--- src/rtl/mul_div_pkg.sv ---
// Shared definitions for the shift-add multiplier and the non-restoring divider:
// default operand width and the sequencing FSM state encoding.
package mul_div_pkg;

    // Default operand width shared by multiplier, divider and their checkers.
    localparam int MUL_WIDTH = 4;

    // Sequencing states of the multiplier.
    typedef enum logic [1:0] {
        IDLE = 2'd0,
        MUL  = 2'd1,
        ADD  = 2'd2,
        DONE = 2'd3
    } mul_state_e;

endpackage

--- src/rtl/addsub_wp1.sv ---
// Ripple-carry add/subtract built from full-adder cells.
// m = 0: s = a + b ; m = 1: s = a - b (two's complement, carry-in = 1).
import mul_div_pkg::*;

module addsub_wp1 #(
    parameter int W = MUL_WIDTH + 1
) (
    input  logic [W-1:0] a,
    input  logic [W-1:0] b,
    input  logic         m,
    output logic [W-1:0] s,
    output logic         cout
);

    logic [W:0]   carry_s;
    logic [W-1:0] b_eff_s;

    assign b_eff_s    = b ^ {W{m}};
    assign carry_s[0] = m;

    generate
        for (genvar i = 0; i < W; i++) begin : g_fa
            assign s[i]           = a[i] ^ b_eff_s[i] ^ carry_s[i];
            assign carry_s[i + 1] = (a[i] & b_eff_s[i]) | (carry_s[i] & (a[i] ^ b_eff_s[i]));
        end
    endgenerate

    assign cout = carry_s[W];

endmodule

--- src/rtl/shift_add_multiplier.sv ---
// Sequential radix-2 shift-add multiplier, P = A*B (+ C).
// One multiplier bit per clock through a single (WIDTH+1)-bit ripple adder.
// Optional feature macro: MUL_ADDEND_EN adds the final addend cycle (P = A*B + C).
import mul_div_pkg::*;

module shift_add_multiplier #(
    parameter int WIDTH = MUL_WIDTH
) (
    input  logic                 clk,
    input  logic                 rst_n,
    input  logic                 start,
    input  logic [WIDTH-1:0]     A,
    input  logic [WIDTH-1:0]     B,
    input  logic [WIDTH-1:0]     C,
    output logic [2*WIDTH-1:0]   P,
    output logic                 busy,
    output logic                 done
);

    localparam int CNT_W = $clog2(WIDTH + 1);

    logic [1:0]           rst_sync_r;
    logic                 rst_int_n_s;

    mul_state_e           state_r;
    mul_state_e           state_nxt_s;

    logic [WIDTH-1:0]     mcand_r;
    logic [WIDTH:0]       hi_r;
    logic [WIDTH-1:0]     lo_r;
    logic [CNT_W-1:0]     cnt_r;
    logic [2*WIDTH-1:0]   p_r;
    logic                 busy_r;
    logic                 done_r;

    logic [WIDTH:0]       add_a_s;
    logic [WIDTH:0]       add_b_s;
    logic [WIDTH:0]       add_sum_s;
    logic                 add_cout_s;
    logic [WIDTH:0]       step_sum_s;
    logic [WIDTH:0]       step_hi_s;
    logic [WIDTH-1:0]     step_lo_s;
    logic                 last_step_s;
    logic                 unused_s;

`ifdef MUL_ADDEND_EN
    logic [WIDTH-1:0]     addend_r;
    logic [2*WIDTH-1:0]   acc_sum_s;
`endif

    // Reset synchronizer: assert asynchronously, release on a clock edge.
    always_ff @(posedge clk or negedge rst_n) begin
        if (!rst_n) begin
            rst_sync_r <= 2'b00;
        end else begin
            rst_sync_r <= {rst_sync_r[0], 1'b1};
        end
    end

    assign rst_int_n_s = rst_sync_r[1];

    // Partial-product adder; the carry lands in sum[WIDTH] and hence in hi's MSB before the shift.
    assign add_a_s = {1'b0, hi_r[WIDTH-1:0]};
    assign add_b_s = {1'b0, mcand_r};

    addsub_wp1 #(
        .W (WIDTH + 1)
    ) u_addsub (
        .a    (add_a_s),
        .b    (add_b_s),
        .m    (1'b0),
        .s    (add_sum_s),
        .cout (add_cout_s)
    );

    // One step: conditionally add, then shift {carry, sum, lo} right by one.
    assign step_sum_s  = lo_r[0] ? add_sum_s : add_a_s;
    assign step_hi_s   = {1'b0, step_sum_s[WIDTH:1]};
    assign step_lo_s   = {step_sum_s[0], lo_r[WIDTH-1:1]};
    assign last_step_s = (cnt_r == CNT_W'(WIDTH - 1));

`ifdef MUL_ADDEND_EN
    // Final addend cannot overflow: (2^W-1)^2 + (2^W-1) < 2^(2W).
    assign acc_sum_s = {hi_r[WIDTH-1:0], lo_r} + {{WIDTH{1'b0}}, addend_r};
    assign unused_s  = ^{add_cout_s, hi_r[WIDTH]};
`else
    assign unused_s  = ^{add_cout_s, hi_r[WIDTH], C};
`endif

    // FSM state register.
    always_ff @(posedge clk or negedge rst_int_n_s) begin
        if (!rst_int_n_s) begin
            state_r <= IDLE;
        end else begin
            state_r <= state_nxt_s;
        end
    end

    // Next-state logic; start is honoured only in IDLE and DONE.
    always_comb begin
        state_nxt_s = state_r;
        case (state_r)
            IDLE: begin
                if (start) begin
                    state_nxt_s = MUL;
                end else begin
                    state_nxt_s = IDLE;
                end
            end
            MUL: begin
                if (last_step_s) begin
`ifdef MUL_ADDEND_EN
                    state_nxt_s = ADD;
`else
                    state_nxt_s = DONE;
`endif
                end else begin
                    state_nxt_s = MUL;
                end
            end
            ADD: begin
`ifdef MUL_ADDEND_EN
                state_nxt_s = DONE;
`else
                state_nxt_s = IDLE;
`endif
            end
            DONE: begin
                if (start) begin
                    state_nxt_s = MUL;
                end else begin
                    state_nxt_s = IDLE;
                end
            end
            default: begin
                state_nxt_s = IDLE;
            end
        endcase
    end

    // Datapath: operand load, shift-add steps, addend cycle and result capture.
    always_ff @(posedge clk or negedge rst_int_n_s) begin
        if (!rst_int_n_s) begin
            mcand_r  <= {WIDTH{1'b0}};
            hi_r     <= {(WIDTH + 1){1'b0}};
            lo_r     <= {WIDTH{1'b0}};
            cnt_r    <= {CNT_W{1'b0}};
            p_r      <= {(2 * WIDTH){1'b0}};
`ifdef MUL_ADDEND_EN
            addend_r <= {WIDTH{1'b0}};
`endif
        end else begin
            case (state_r)
                IDLE, DONE: begin
                    if (start) begin
                        mcand_r  <= A;
                        lo_r     <= B;
                        hi_r     <= {(WIDTH + 1){1'b0}};
                        cnt_r    <= {CNT_W{1'b0}};
`ifdef MUL_ADDEND_EN
                        addend_r <= C;
`endif
                    end
                end
                MUL: begin
                    hi_r  <= step_hi_s;
                    lo_r  <= step_lo_s;
                    cnt_r <= cnt_r + CNT_W'(1);
`ifndef MUL_ADDEND_EN
                    if (last_step_s) begin
                        p_r <= {step_hi_s[WIDTH-1:0], step_lo_s};
                    end
`endif
                end
`ifdef MUL_ADDEND_EN
                ADD: begin
                    hi_r[WIDTH-1:0] <= acc_sum_s[2*WIDTH-1:WIDTH];
                    lo_r            <= acc_sum_s[WIDTH-1:0];
                    p_r             <= acc_sum_s;
                end
`endif
                default: begin
                end
            endcase
        end
    end

    // Registered handshake outputs derived from the state being entered.
    always_ff @(posedge clk or negedge rst_int_n_s) begin
        if (!rst_int_n_s) begin
            busy_r <= 1'b0;
            done_r <= 1'b0;
        end else begin
            busy_r <= (state_nxt_s == MUL) || (state_nxt_s == ADD);
            done_r <= (state_nxt_s == DONE);
        end
    end

    assign P    = p_r;
    assign busy = busy_r;
    assign done = done_r;

endmodule
--- config.mk ---
export PLATFORM = asap7
export DESIGN_NAME = shift_add_multiplier
export DESIGN_NICKNAME = d
export VERILOG_FILES = /design/src/rtl/mul_div_pkg.sv /design/src/rtl/addsub_wp1.sv /design/src/rtl/shift_add_multiplier.sv
export SDC_FILE = /design/constraint.sdc
export NUM_CORES = 1
export LEC_CHECK = 0
export BUFFER_PORTS_ARGS = -buffer_cell BUFx4_ASAP7_75t_R
export CAP_MARGIN = 5
export CORE_MARGIN = 1
export CORE_UTILIZATION = 51
export CORNER = TC
export CTS_CLUSTER_DIAMETER = 20
export DETAILED_ROUTE_END_ITERATION = 16
export PLACE_DENSITY = 0.77
export SLEW_MARGIN = 15
export SYNTH_ARGS = -nofsm -noshare
export SYNTH_HDL_FRONTEND = slang
export SYNTH_SLANG_ARGS = --single-unit
--- constraint.sdc ---
# times in ps, capacitances in fF
create_clock -name clk -period 290 [get_ports clk]
set_input_delay 14.5 -clock clk [delete_from_list [all_inputs] [get_ports clk]]
set_output_delay 14.5 -clock clk [all_outputs]
set_load 5 [all_outputs]
; Yosys cells after proc, flatten, opt, wreduce, memory -nomap -nowiden
; Index checks and enable logic that the tools add are counted.
[word_totals]
memories = 0
wordCells = 52
mem_bits_ro = 0
reg_bits = 29
latch_bits = 0
in_bits = 15
mem_bits_rw = 0
out_inout_bits = 10
[op_classes]
reduce_logical = 7
bitwise = 17
n_mul = 0
div = 0
addsub = 1
n_mux = 10
shifts = 0
eq_ne = 8
n_lt_le_gt_ge = 0
[op_table]
columns = cell, count
row1 = case mux 4 bit (2 select lines), 2
row2 = equality test 2 bit (second input constant), 4
row3 = two-way mux 4 bit, 2
row4 = AND 1 bit, 7
row5 = bitwise XOR 1 bit, 7
row6 = case mux 2 bit (3 select lines), 1
row7 = case mux 3 bit (2 select lines), 1
row8 = AND reduction 2 bit, 3
row9 = two-way mux 5 bit, 1
row10 = equality test 2 x 1 -> 1 bit (second input constant), 2
row11 = adder 3 x 1 -> 3 bit (second input constant), 1
row12 = equality test 3 x 2 -> 1 bit (second input constant), 1
row13 = two-way mux 3 bit, 1
row14 = OR 1 bit, 3
row15 = zero test 2 bit, 1
row16 = two-way mux 2 bit, 1
row17 = inequality test 2 x 1 -> 1 bit (second input constant), 1
row18 = nonzero test 2 bit, 1
row19 = OR reduction 2 bit, 1
row20 = logical OR 1 bit, 1
row21 = two-way mux 1 bit, 1

; Logic depth before layout (Yosys ltp)
; Gate-level depths: netlist of run 1.
[logic_depth]
depth_word = 9
depth_mapped = 9
ltp_nobuf = 9

; Cells and area by module
; Synthesis of run 1 repeated with hierarchy kept, for this count alone.
[unflattened]
cells_unflattened = 144
hier_area_um2 = 21.272
[modules_own_cells]
columns = mod, cells_each, seq_area_each_um2, n_inst, area_per_inst_um2
row1 = shift_add_multiplier, 127, 10.614, 1, 19.202
row2 = addsub_wp1, 17, 0.000, 1, 2.070

; Least setup slack after synthesis of run 1
; OpenSTA, ideal clock, no wires.
[synth_path]
path_kind = reg-to-reg
start = register hi_r[0]
end = register p_r[6] (netlist: P[6])
arrival_ps = 266.3
path_buffers = 0
setup_ps = 18.9
path_stages_with_launch = 10
setup_slack_ps = 4.8
synth_period_minus_slack_ps = 285.2
required_ps = 271.1
path_cell_list = DFFASRHQNx1 > NOR2x1 > FAx1 > INVx1 > FAx1 > INVx1 > FAx1 > AO21x1 > NOR2x1 > AO21x2
[synth_between]
elab_chain_cells = 7
[synth_rtl]
columns = item, line
row1 = from (decl), shift_add_multiplier.sv:29  ; logic [WIDTH:0] hi_r;
row2 = from (signal assigned), shift_add_multiplier.sv:145  ; hi_r <= {(WIDTH + 1){1'b0}};
row3 = from (signal assigned), shift_add_multiplier.sv:158  ; hi_r <= {(WIDTH + 1){1'b0}};
row4 = from (signal assigned), shift_add_multiplier.sv:166  ; hi_r <= step_hi_s;
row5 = AND 1 bit (2 in series), addsub_wp1.sv:24  ; assign carry_s[i + 1] = (a[i] & b_eff_s[i]) | (carry_s[i] & (a[i] ^ b_eff_s[i]));
row6 = OR 1 bit, addsub_wp1.sv:24
row7 = AND 1 bit, addsub_wp1.sv:24
row8 = OR 1 bit, addsub_wp1.sv:24
row9 = bitwise XOR 1 bit, addsub_wp1.sv:23  ; assign s[i] = a[i] ^ b_eff_s[i] ^ carry_s[i];
row10 = two-way mux 5 bit, shift_add_multiplier.sv:77  ; assign step_sum_s = lo_r[0] ? add_sum_s : add_a_s;
row11 = to (signal assigned), shift_add_multiplier.sv:148  ; p_r <= {(2 * WIDTH){1'b0}};
row12 = to (signal assigned), shift_add_multiplier.sv:171  ; p_r <= {step_hi_s[WIDTH-1:0], step_lo_s};
row13 = to (decl), shift_add_multiplier.sv:32  ; logic [2*WIDTH-1:0] p_r;
; No other way between the ends.
; A chain may end at the register's enable or synchronous reset.

; Final worst setup path of run 1
; Same ends and word-level chain as after synthesis.

==> flow_summary.ini, run 1 <==
[logic_synthesis]
postSynthAreaPerCell_um2 = 0.154
async_flop_share = 1.00
netlist_instances = 133
synth_cell_types = 27
synth.largest_area_cell = DFFASRHQNx1
synth_seq_area_share = 0.517
yosys_warnings = 1
synth.top_cell.area_share = 0.517
synthFlopType = DFFASRHQNx1
syn_area_um2 = 20.5
synth-seq-cells = 28
synth_common_cells = DFFASRHQNx1, INVx1, AO21x1, NOR2x1, AND2x2
synthTopCellsByArea = DFFASRHQNx1, INVx1, AO21x1
synth_most_common_cell = DFFASRHQNx1

[worst_setup_path]
r2r_cells = 9
critPathLaunchType = flip-flop
endpoint = P[6]
rrSetupSlack_ps = -4
cp_data_required_time_ps = 326
timing.rr.start = hi_r[0]
crit_path_start = hi_r[0]
critPathArrivalTime_ps = 330
r2r-end = P[6]
crit_path_max_fanout = 2
worstSetupPathType = reg2reg
critPathCaptureType = flip-flop

[timing]
tightestPinTransition_ps = 218
slew_viol_final = 0
finalSetupViolCount = 1
fmax_mhz = 3410
post-route-min-period_ps = 294
slew_headroom = 0.318
setup_ws_ps = -3.54
rsz0062_at_grt = yes
post-route-period-util = 1.01
hold_violations = 0
finClkSkew_ps = 5.23

[die]
die_h_um = 8.34
initial_core_util = 0.527
io_pins = 25
die_area_um2 = 69.6
core_area_um2 = 38.9
row_count = 23
die_w_um = 8.34

[cells_and_area]
multi_input_comb_area_um2 = 7.55
drive_above_1_share = 0.332
diodes = 0
final_nets = 215
fin_util = 0.666
ff_latch_area_um2 = 10.6
syn_to_final_growth_pct = 26.4
fillers = 211

[flow_run]
maxCapViolations = 0

[clock_network]
cts-root-buf = BUFx2
cts_buffers = 3
cts.sinks = 28
cts_post_setup_buffers_inserted = 0
clock_latency_ps = 50
clk_pin_slew_ps = 44
cts_buffer_depth = 2
cts_htree_levels = 1
cts_tree = built

[power_and_ir_drop]
p_leak_nw = 16.9
p_per_area_mw_per_mm2 = 24700
power_mw = 0.640
max-vdd-ir-drop_v = 0.00661

[grt]
grtUsagem2 = 0.125
gr-usage-all-layers = 0.0621
grt_overflow_total = 0
grt_max_degree = 27
grt_pass1_vias = 1280
use_m3 = 0.134
grt_pass1_wl_um = 544
grt_busiest_layer = M3
grt_use_m4 = 0.0218

[place]
gp_congestion = 0.492
dp_hpwl_um = 251
io_buffer_count = 20

[hold_path]
worstHoldStart = start
hp-class = in2reg

[routing]
routed_via_density = 5.31
drtAntennaViolNets = 0
wl_um = 316
vias = 1285
drt_iter0_markers = 23
wl_per_cell_um = 1.31
first_pass_iters = 3
drc = 0

[status]
outcome = complete, but fails checks
violations = negative setup slack
## sequential cells by signal, indices dropped and copies added (netlist names)
signal      flops
lo_r            4
P               8
done            1
rst_sync_r      2
hi_r            4
busy            1
state_r         1
cnt_r           3
mcand_r         4
## how the worst min path moves through the flow
stage / end / cells past startpoint / slack, ps
after floorplan: rst_sync_r[0] / 0 / -7
after detailed placement: rst_sync_r[1] / 1 / 12
final: mcand_r[3] / 3 / 3
after CTS: mcand_r[1] / 3 / 1
after global routing: mcand_r[1] / 3 / 0.6
after global placement: rst_sync_r[1] / 1 / 12
## worst max-delay path, stage by stage, from the launching register on
cell and delay [ps]:
DFFASRHQNx1 70, NOR2x1 19, FAx1 24, INVx1 18
FAx1 23, INVx1 17, FAx1 46, AO21x1 31
NOR2x1 12, AO21x2 18
## layout make-up
| type | count | share of cell area |
|---|---|---|
| Tap cell | 46 | 0.0517 |
| Inverter | 28 | 0.0517 |
| Tie cell | 29 | 0.0489 |
| Timing Repair Buffer | 37 | 0.132 |
| Sequential cell | 28 | 0.409 |
| Clock buffer | 4 | 0.0152 |
| Multi-Input combinational cell | 70 | 0.291 |
## cells in the final DEF, fill, tap and decap left out, drive strengths merged, types with 2 or more instances in the layout
cell type and n:
AND2 8, AND3 6, AO21 12, AO22 3
AO221 3, BUF 41, DFFASRHQN 28, FA 3
INV 28, NAND2 4, NOR2 10, OA21 3
OAI21 4, OAI22 3, OR3 4, TIEHI 29
XNOR2 2
## cells by family after synthesis
group                      count (synthesis)  synth area share
other                                      1           0.00213
and+or+nand+nor                           35             0.154
xor gates and xnor gates                   3            0.0235
adders and majority gates                  4            0.0370
DFF                                       28             0.517
AOI/OAI and AO/OA                         28             0.154
buffers and inverters                     34             0.112
## per-stage QoR
| step | area (µm²) | TNS (ps) | std cells | setup WS, ps | hold slack (ps) |
|---|---|---|---|---|---|
| global placement | 24.7 | 0 | 226 | 6.86 | 11.8 |
| finish | 25.9 | -3.54 | 242 | -3.54 | 2.61 |
| detailed placement | 24.7 | 0 | 226 | 0.502 | 11.9 |
| floorplan | 21.7 | 0 | 161 | 4.82 | -6.66 |
| global route | 25.9 | -28.2 | 242 | -18.5 | 0.595 |
| CTS | 25.9 | -6.69 | 242 | -6.69 | 1.02 |
## metal layers
layer,part of all wire,up-vias,wire length (µm)
M7,0,-,0
M5,0.041,0,13
M2,0.35,699,111
M1,-,511,-
M6,0,0,0
M3,0.51,60,162
M4,0.092,15,29
## power breakdown
group	switching [mW]	internal [mW]
logic	0.182	0.183
registers	0.0397	0.181
clock network	0.0320	0.0223
total	0.254	0.387
## what timing repair did
action | in CTS | in global routing
gates resized for setup | 0 | 0
pin swaps | 1 | 0
hold buffers | 12 | 0
endpoints found under the setup margin | 1 | 2
hold endpoints to repair | 9 | 0
Note: power is estimated with default switching activity, not from simulation.
==> run 2: changes to the inputs <==
--- a/config.mk
+++ b/config.mk
@@ -13,6 +13,7 @@
 export CTS_CLUSTER_DIAMETER = 20
 export DETAILED_ROUTE_END_ITERATION = 16
 export PLACE_DENSITY = 0.77
+export SETUP_SLACK_MARGIN = 5.0
 export SLEW_MARGIN = 15
 export SYNTH_ARGS = -nofsm -noshare
 export SYNTH_HDL_FRONTEND = slang
==> flow_summary.ini, run 2 (same netlist as run 1, synthesis figures left out) <==
[status]
outcome = completed

[routing]
drtAntennaViolNets = 0
wl_per_cell_um = 1.31
drt_iter0_markers = 34
wl_um = 319
vias = 1294
drc = 0
first_pass_iters = 3
routed_via_density = 5.30

[place]
dp_hpwl_um = 243
io_buffer_count = 20
place_area_um2 = 24.7
gp_congestion = 0.493
dp_slack_ps = 4.17

[cells_and_area]
largest_reg_flops = 8
fillers = 210
fin_util = 0.666
diodes = 0
drive_above_1_share = 0.338
final_common_cell = TIEHIx1
final_nets = 217
final_area_um2 = 25.9
most-common-layout-cells = TIEHIx1, DFFASRHQNx1, INVx1
syn_to_final_growth_pct = 26.4

[clock_network]
cts_htree_levels = 1
post_cts_resized = 0
cts_post_setup_buffers_inserted = 0
cts_tree = built
cts.sinks = 28
clock_latency_ps = 52
cts_buffers = 3
cts_buffer_depth = 2
clk_pin_slew_ps = 45
cts-root-buf = BUFx2

[grt]
grt_max_degree = 27
grt_pass1_vias = 1287
grt_overflow_total = 0
grt_pass1_wl_um = 545
gr-usage-all-layers = 0.0618

[worst_setup_path]
worst_path_max_delay_cell = DFFASRHQNx1
critPathArrivalTime_ps = 330
r2r-end = P[6]
crit_path_max_fanout = 2
timing.rr.start = mcand_r[0]
cpMostUsedCell = FAx1
rrSetupSlack_ps = 1
cp_data_required_time_ps = 331
critPathCaptureType = flip-flop
path_delay_family = adder cells
critPathLaunchType = flip-flop
worstSetupPathType = reg2reg
r2r_cells = 9
path_depth = 9
cp_num_buf_inv = 2
endpoint = P[6]
cp_cell_sequence = NOR2x1 -> FAx1 -> INVx1 -> FAx1 -> INVx1 -> FAx1 -> AO21x1 -> NOR2x1 -> AO21x2
worst_path_largest_cell_delay_ps = 69
crit_path_start = mcand_r[0]

[die]
io_pins = 25
die_w_um = 8.34
die_h_um = 8.34
row_count = 23
die_area_um2 = 69.6
core_area_um2 = 38.9
initial_core_util = 0.527

[timing]
slew_viol_final = 0
post-route-period-util = 0.997
holdWs_ps = 2.60
finClkSkew_ps = 5.82
hold_violations = 0
finalSetupViolCount = 0
slew_headroom = 0.323
rsz0062_at_grt = yes
post-route-min-period_ps = 289
tightestPinTransition_ps = 217
setup_ws_ps = 1.01
fmax_mhz = 3460

[power_and_ir_drop]
p_leak_nw = 16.9
max-vdd-ir-drop_v = 0.00687
p_per_area_mw_per_mm2 = 24400

[flow_run]
maxCapViolations = 0

[hold_path]
hp-class = in2reg
run 2: cell count changes in the layout (fill, tap and decap cells not counted), sizes merged:
| cell | previous run | this run |
|---|---|---|
| BUF | 41 | 42 |
| INV | 28 | 29 |
run 2: layout make-up:
type / count / area [µm²] / area share
flip-flops and latches: 28 / 10.6 / 0.409
multi-input cells: 70 / 7.55 / 0.291
repair buffers: 39 / 3.51 / 0.136
inverters: 28 / 1.34 / 0.0517
well taps: 46 / 1.34 / 0.0517
tie cells: 29 / 1.27 / 0.0489
clock buffers: 3 / 0.219 / 0.00844
clock inverters: 1 / 0.0729 / 0.00281
run 2: worst min path at each step:
stage | from | endpoint | slack, ps | depth (start not counted)
after floorplan | rst_n | rst_sync_r[0] | -7 | 0
after global placement | rst_n | rst_sync_r[1] | 12 | 1
after detailed placement | rst_n | rst_sync_r[0] | 12 | 1
after CTS | start | mcand_r[3] | 0.4 | 3
after global routing | start | mcand_r[3] | 0.3 | 3
final | start | mcand_r[3] | 3 | 3
run 2: worst reg2reg max path, stage delays in order, from the launching register on:
cell and delay [ps]:
DFFASRHQNx1 69, NOR2x1 20, FAx1 23, INVx1 17, FAx1 24, INVx1 17
FAx1 47, AO21x1 32, NOR2x1 12, AO21x2 17
run 2: layer usage:
metal	vias up	track usage	routed length (µm)
M1	514	-	-
M2	721	0.120	112
M3	44	0.136	168
M4	15	0.0200	25
M5	0	0.0241	13
M6	0	0	0
M7	-	0	0
run 2: what timing repair did:
action | in CTS | in global routing
endpoints found under the hold margin | 9 | 0
hold buffers | 13 | 0
endpoints found under the setup margin | 1 | 2
run 2: power by group:
part	internal (mW)	switching (mW)	total, mW
Sequential	0.181	0.0369	0.218
Clock	0.0123	0.0334	0.0457
Combinational	0.184	0.184	0.368
Total	0.378	0.254	0.632
run 2: stage by stage:
| stage | setup TNS (ps) | std cells | total power [mW] |
|---|---|---|---|
| 2_1_floorplan | 0 | 161 | 0.540 |
| 3_3_place_gp | 0 | 227 | 0.582 |
| 3_5_place_dp | 0 | 227 | 0.588 |
| 4_1_cts | -0.665 | 244 | 0.636 |
| 5_1_grt | -16.6 | 244 | 0.656 |
| 6_report | 0 | 244 | 0.632 |
==> run 3: changes to the inputs <==
--- a/config.mk
+++ b/config.mk
@@ -7,7 +7,6 @@
 export LEC_CHECK = 0
 export BUFFER_PORTS_ARGS = -buffer_cell BUFx4_ASAP7_75t_R
 export CAP_MARGIN = 5
-export CORE_MARGIN = 1
 export CORE_UTILIZATION = 51
 export CORNER = TC
 export CTS_CLUSTER_DIAMETER = 20
@@ -17,4 +16,6 @@
 export SLEW_MARGIN = 15
 export SYNTH_ARGS = -nofsm -noshare
 export SYNTH_HDL_FRONTEND = slang
+export SYNTH_HIERARCHICAL = 1
+export SYNTH_MINIMUM_KEEP_SIZE = 0
 export SYNTH_SLANG_ARGS = --single-unit
==> flow_summary.ini, run 3 <==
[timing]
holdWs_ps = 2.87
post-route-min-period_ps = 312
finalSetupViolCount = 4
slew_headroom = 0.327
finClkSkew_ps = 5.60
fmax_mhz = 3200
rsz0062_at_grt = yes
post-route-period-util = 1.08
hold_violations = 0
setup_ws_ps = -22.1
slew_viol_final = 0
tightestPinTransition_ps = 215
tns_ps = -63.1

[worst_setup_path]
critPathCaptureType = flip-flop
worstSetupPathType = reg2reg
cp_data_required_time_ps = 329
critPathLaunchType = flip-flop
crit_path_max_fanout = 2
critPathArrivalTime_ps = 351

[logic_synthesis]
synth.top_cell.area_share = 0.499
syn_area_um2 = 21.3
synthFlopType = DFFASRHQNx1
synth_cell_types = 26
synthTopCellsByArea = DFFASRHQNx1, INVx1, OA21x2
netlist_instances = 144
async_flop_share = 1.00
synth_seq_area_share = 0.499
postSynthAreaPerCell_um2 = 0.148
synth_common_cells = INVx1, DFFASRHQNx1, AND2x2, AO21x1, NAND2x1
synth.largest_area_cell = DFFASRHQNx1
synth_most_common_cell = INVx1
synth-seq-cells = 28
yosys_warnings = 33

[cells_and_area]
syn_to_final_growth_pct = 30.1
fillers = 224
most-common-layout-cells = INVx1, TIEHIx1, DFFASRHQNx1
largest_reg_flops = 8
final_common_cell = INVx1
diodes = 0
final_nets = 242
drive_above_1_share = 0.365

[routing]
drtAntennaViolNets = 0
wl_per_cell_um = 1.27
routed_via_density = 5.13
first_pass_iters = 2
vias = 1374
drt_iter0_markers = 24
wl_um = 340
drc = 0

[die]
core_area_um2 = 39.9
die_h_um = 8.46
die_area_um2 = 71.5
row_count = 23
die_w_um = 8.46
io_pins = 25
initial_core_util = 0.533

[place]
io_buffer_count = 20
dp_hpwl_um = 259
gp_congestion = 0.479
dp_slack_ps = -17.2

[power_and_ir_drop]
p_leak_nw = 17.7
p_per_area_mw_per_mm2 = 24200
power_mw = 0.671
max-vdd-ir-drop_v = 0.00790
p_sw_frac = 0.396
intPower_mw = 0.405
pwr-share-clk = 0.070
p_seq_frac = 0.330
switching_power_mw = 0.266
comb_power_share = 0.600

[grt]
grt_overflow_total = 0
grt_pass1_wl_um = 589
grt_pass1_vias = 1381
grt_max_degree = 27
gr-usage-all-layers = 0.0658

[clock_network]
post_cts_resized = 0
cts_tree = built
clock_latency_ps = 53
cts_htree_levels = 1
cts.sinks = 28
clk_pin_slew_ps = 48
cts-root-buf = BUFx2
cts_buffers = 3
cts_buffer_depth = 2

[flow_run]
maxCapViolations = 0

[hold_path]
hp-class = in2reg

[status]
violations = negative setup slack
outcome = complete, but fails checks
-- run 3: changes by cell type after synthesis, moves of 3 or more --
cell     previous run  this run
NAND2x1             4        10
INVx1              26        32
AO221x2             3         0
OA21x2              3         9
OAI22x1             3         0
AO32x1              0         4
NOR2x1             10         7
AND3x1              6         1
OAI21x1             4         0
OR3x1               4         1
XNOR2x2             2         5
AO221x1             0         4
-- run 3: worst max-delay path, cell delays in order, from the launching register on --
cell	delay, ps
DFFASRHQNx1	70
INVx1	15
XNOR2x2	39
FAx1	30
FAx1	25
INVx1	18
FAx1	26
FAx1	29
AO21x1	24
OA21x2	22
-- run 3: logic make-up (layout without fill, tap and decap cells) --
| logic type | count (synthesis) | after routing | share of synthesized area |
|---|---|---|---|
| flops | 28 | 28 | 0.499 |
| xor+xnor | 8 | 8 | 0.0603 |
| compound gates | 30 | 30 | 0.152 |
| simple gates | 32 | 32 | 0.134 |
| other cells | 2 | 36 | 0.00411 |
| buf+inv | 39 | 83 | 0.106 |
| fa+ha+maj | 5 | 5 | 0.0446 |
-- run 3: final timing paths --
check | from | end | slack [ps] | cells after the start
max in group asynchronous | rst_sync_r[1] | hi_r[0] | 151 | 1
max | mcand_r[1] | P[7] | -22 | 9
min reg2reg | rst_sync_r[0] | rst_sync_r[1] | 45 | 1
min | B[2] | lo_r[2] | 3 | 3
min in group asynchronous | rst_n | rst_sync_r[1] | 10 | 5
max reg2reg | mcand_r[1] | P[7] | -22 | 9
-- run 3: routing by layer --
layer  GRT usage  wire [µm]  part of all wire
M2         0.140        127              0.37
M3         0.138        177              0.52
M4        0.0228         26             0.076
M5        0.0214          9             0.026
M6             0          0                 0
M7             0          0                 0
-- run 3: power groups by stage --
stage               clock, mW  combinational [mW]  sequential (mW)
floorplan                   0               0.337            0.218
global placement            0               0.389            0.225
detailed placement          0               0.395            0.226
CTS                    0.0479               0.400            0.221
global route           0.0506               0.420            0.225
finish                 0.0472               0.402            0.221
-- run 3: timing repair --
action	in CTS	in global routing
pin swaps	1	1
setup buffers	0	1
endpoints found under the setup margin	4	5
endpoints found under the hold margin	9	1
hold buffers	15	1
-- run 3: cell type report --
type	instances	area [µm²]	share of cell area
tie	36	1.57	0.0569
multi-input combinational	75	8.31	0.300
clock inverter	1	0.0729	0.00263
clock buffer	3	0.219	0.00790
sequential	28	10.6	0.384
tap	46	1.34	0.0485
timing repair buffer	44	3.91	0.141
inverter	35	1.63	0.0590
-- run 3: per-stage QoR --
stage,util,cell area [µm²],cells
floorplan,-,22.8,178
global placement,0.655,26.1,247
detailed placement,0.655,26.1,247
CTS,0.689,27.5,266
global route,0.693,27.7,268
finish,0.693,27.7,268
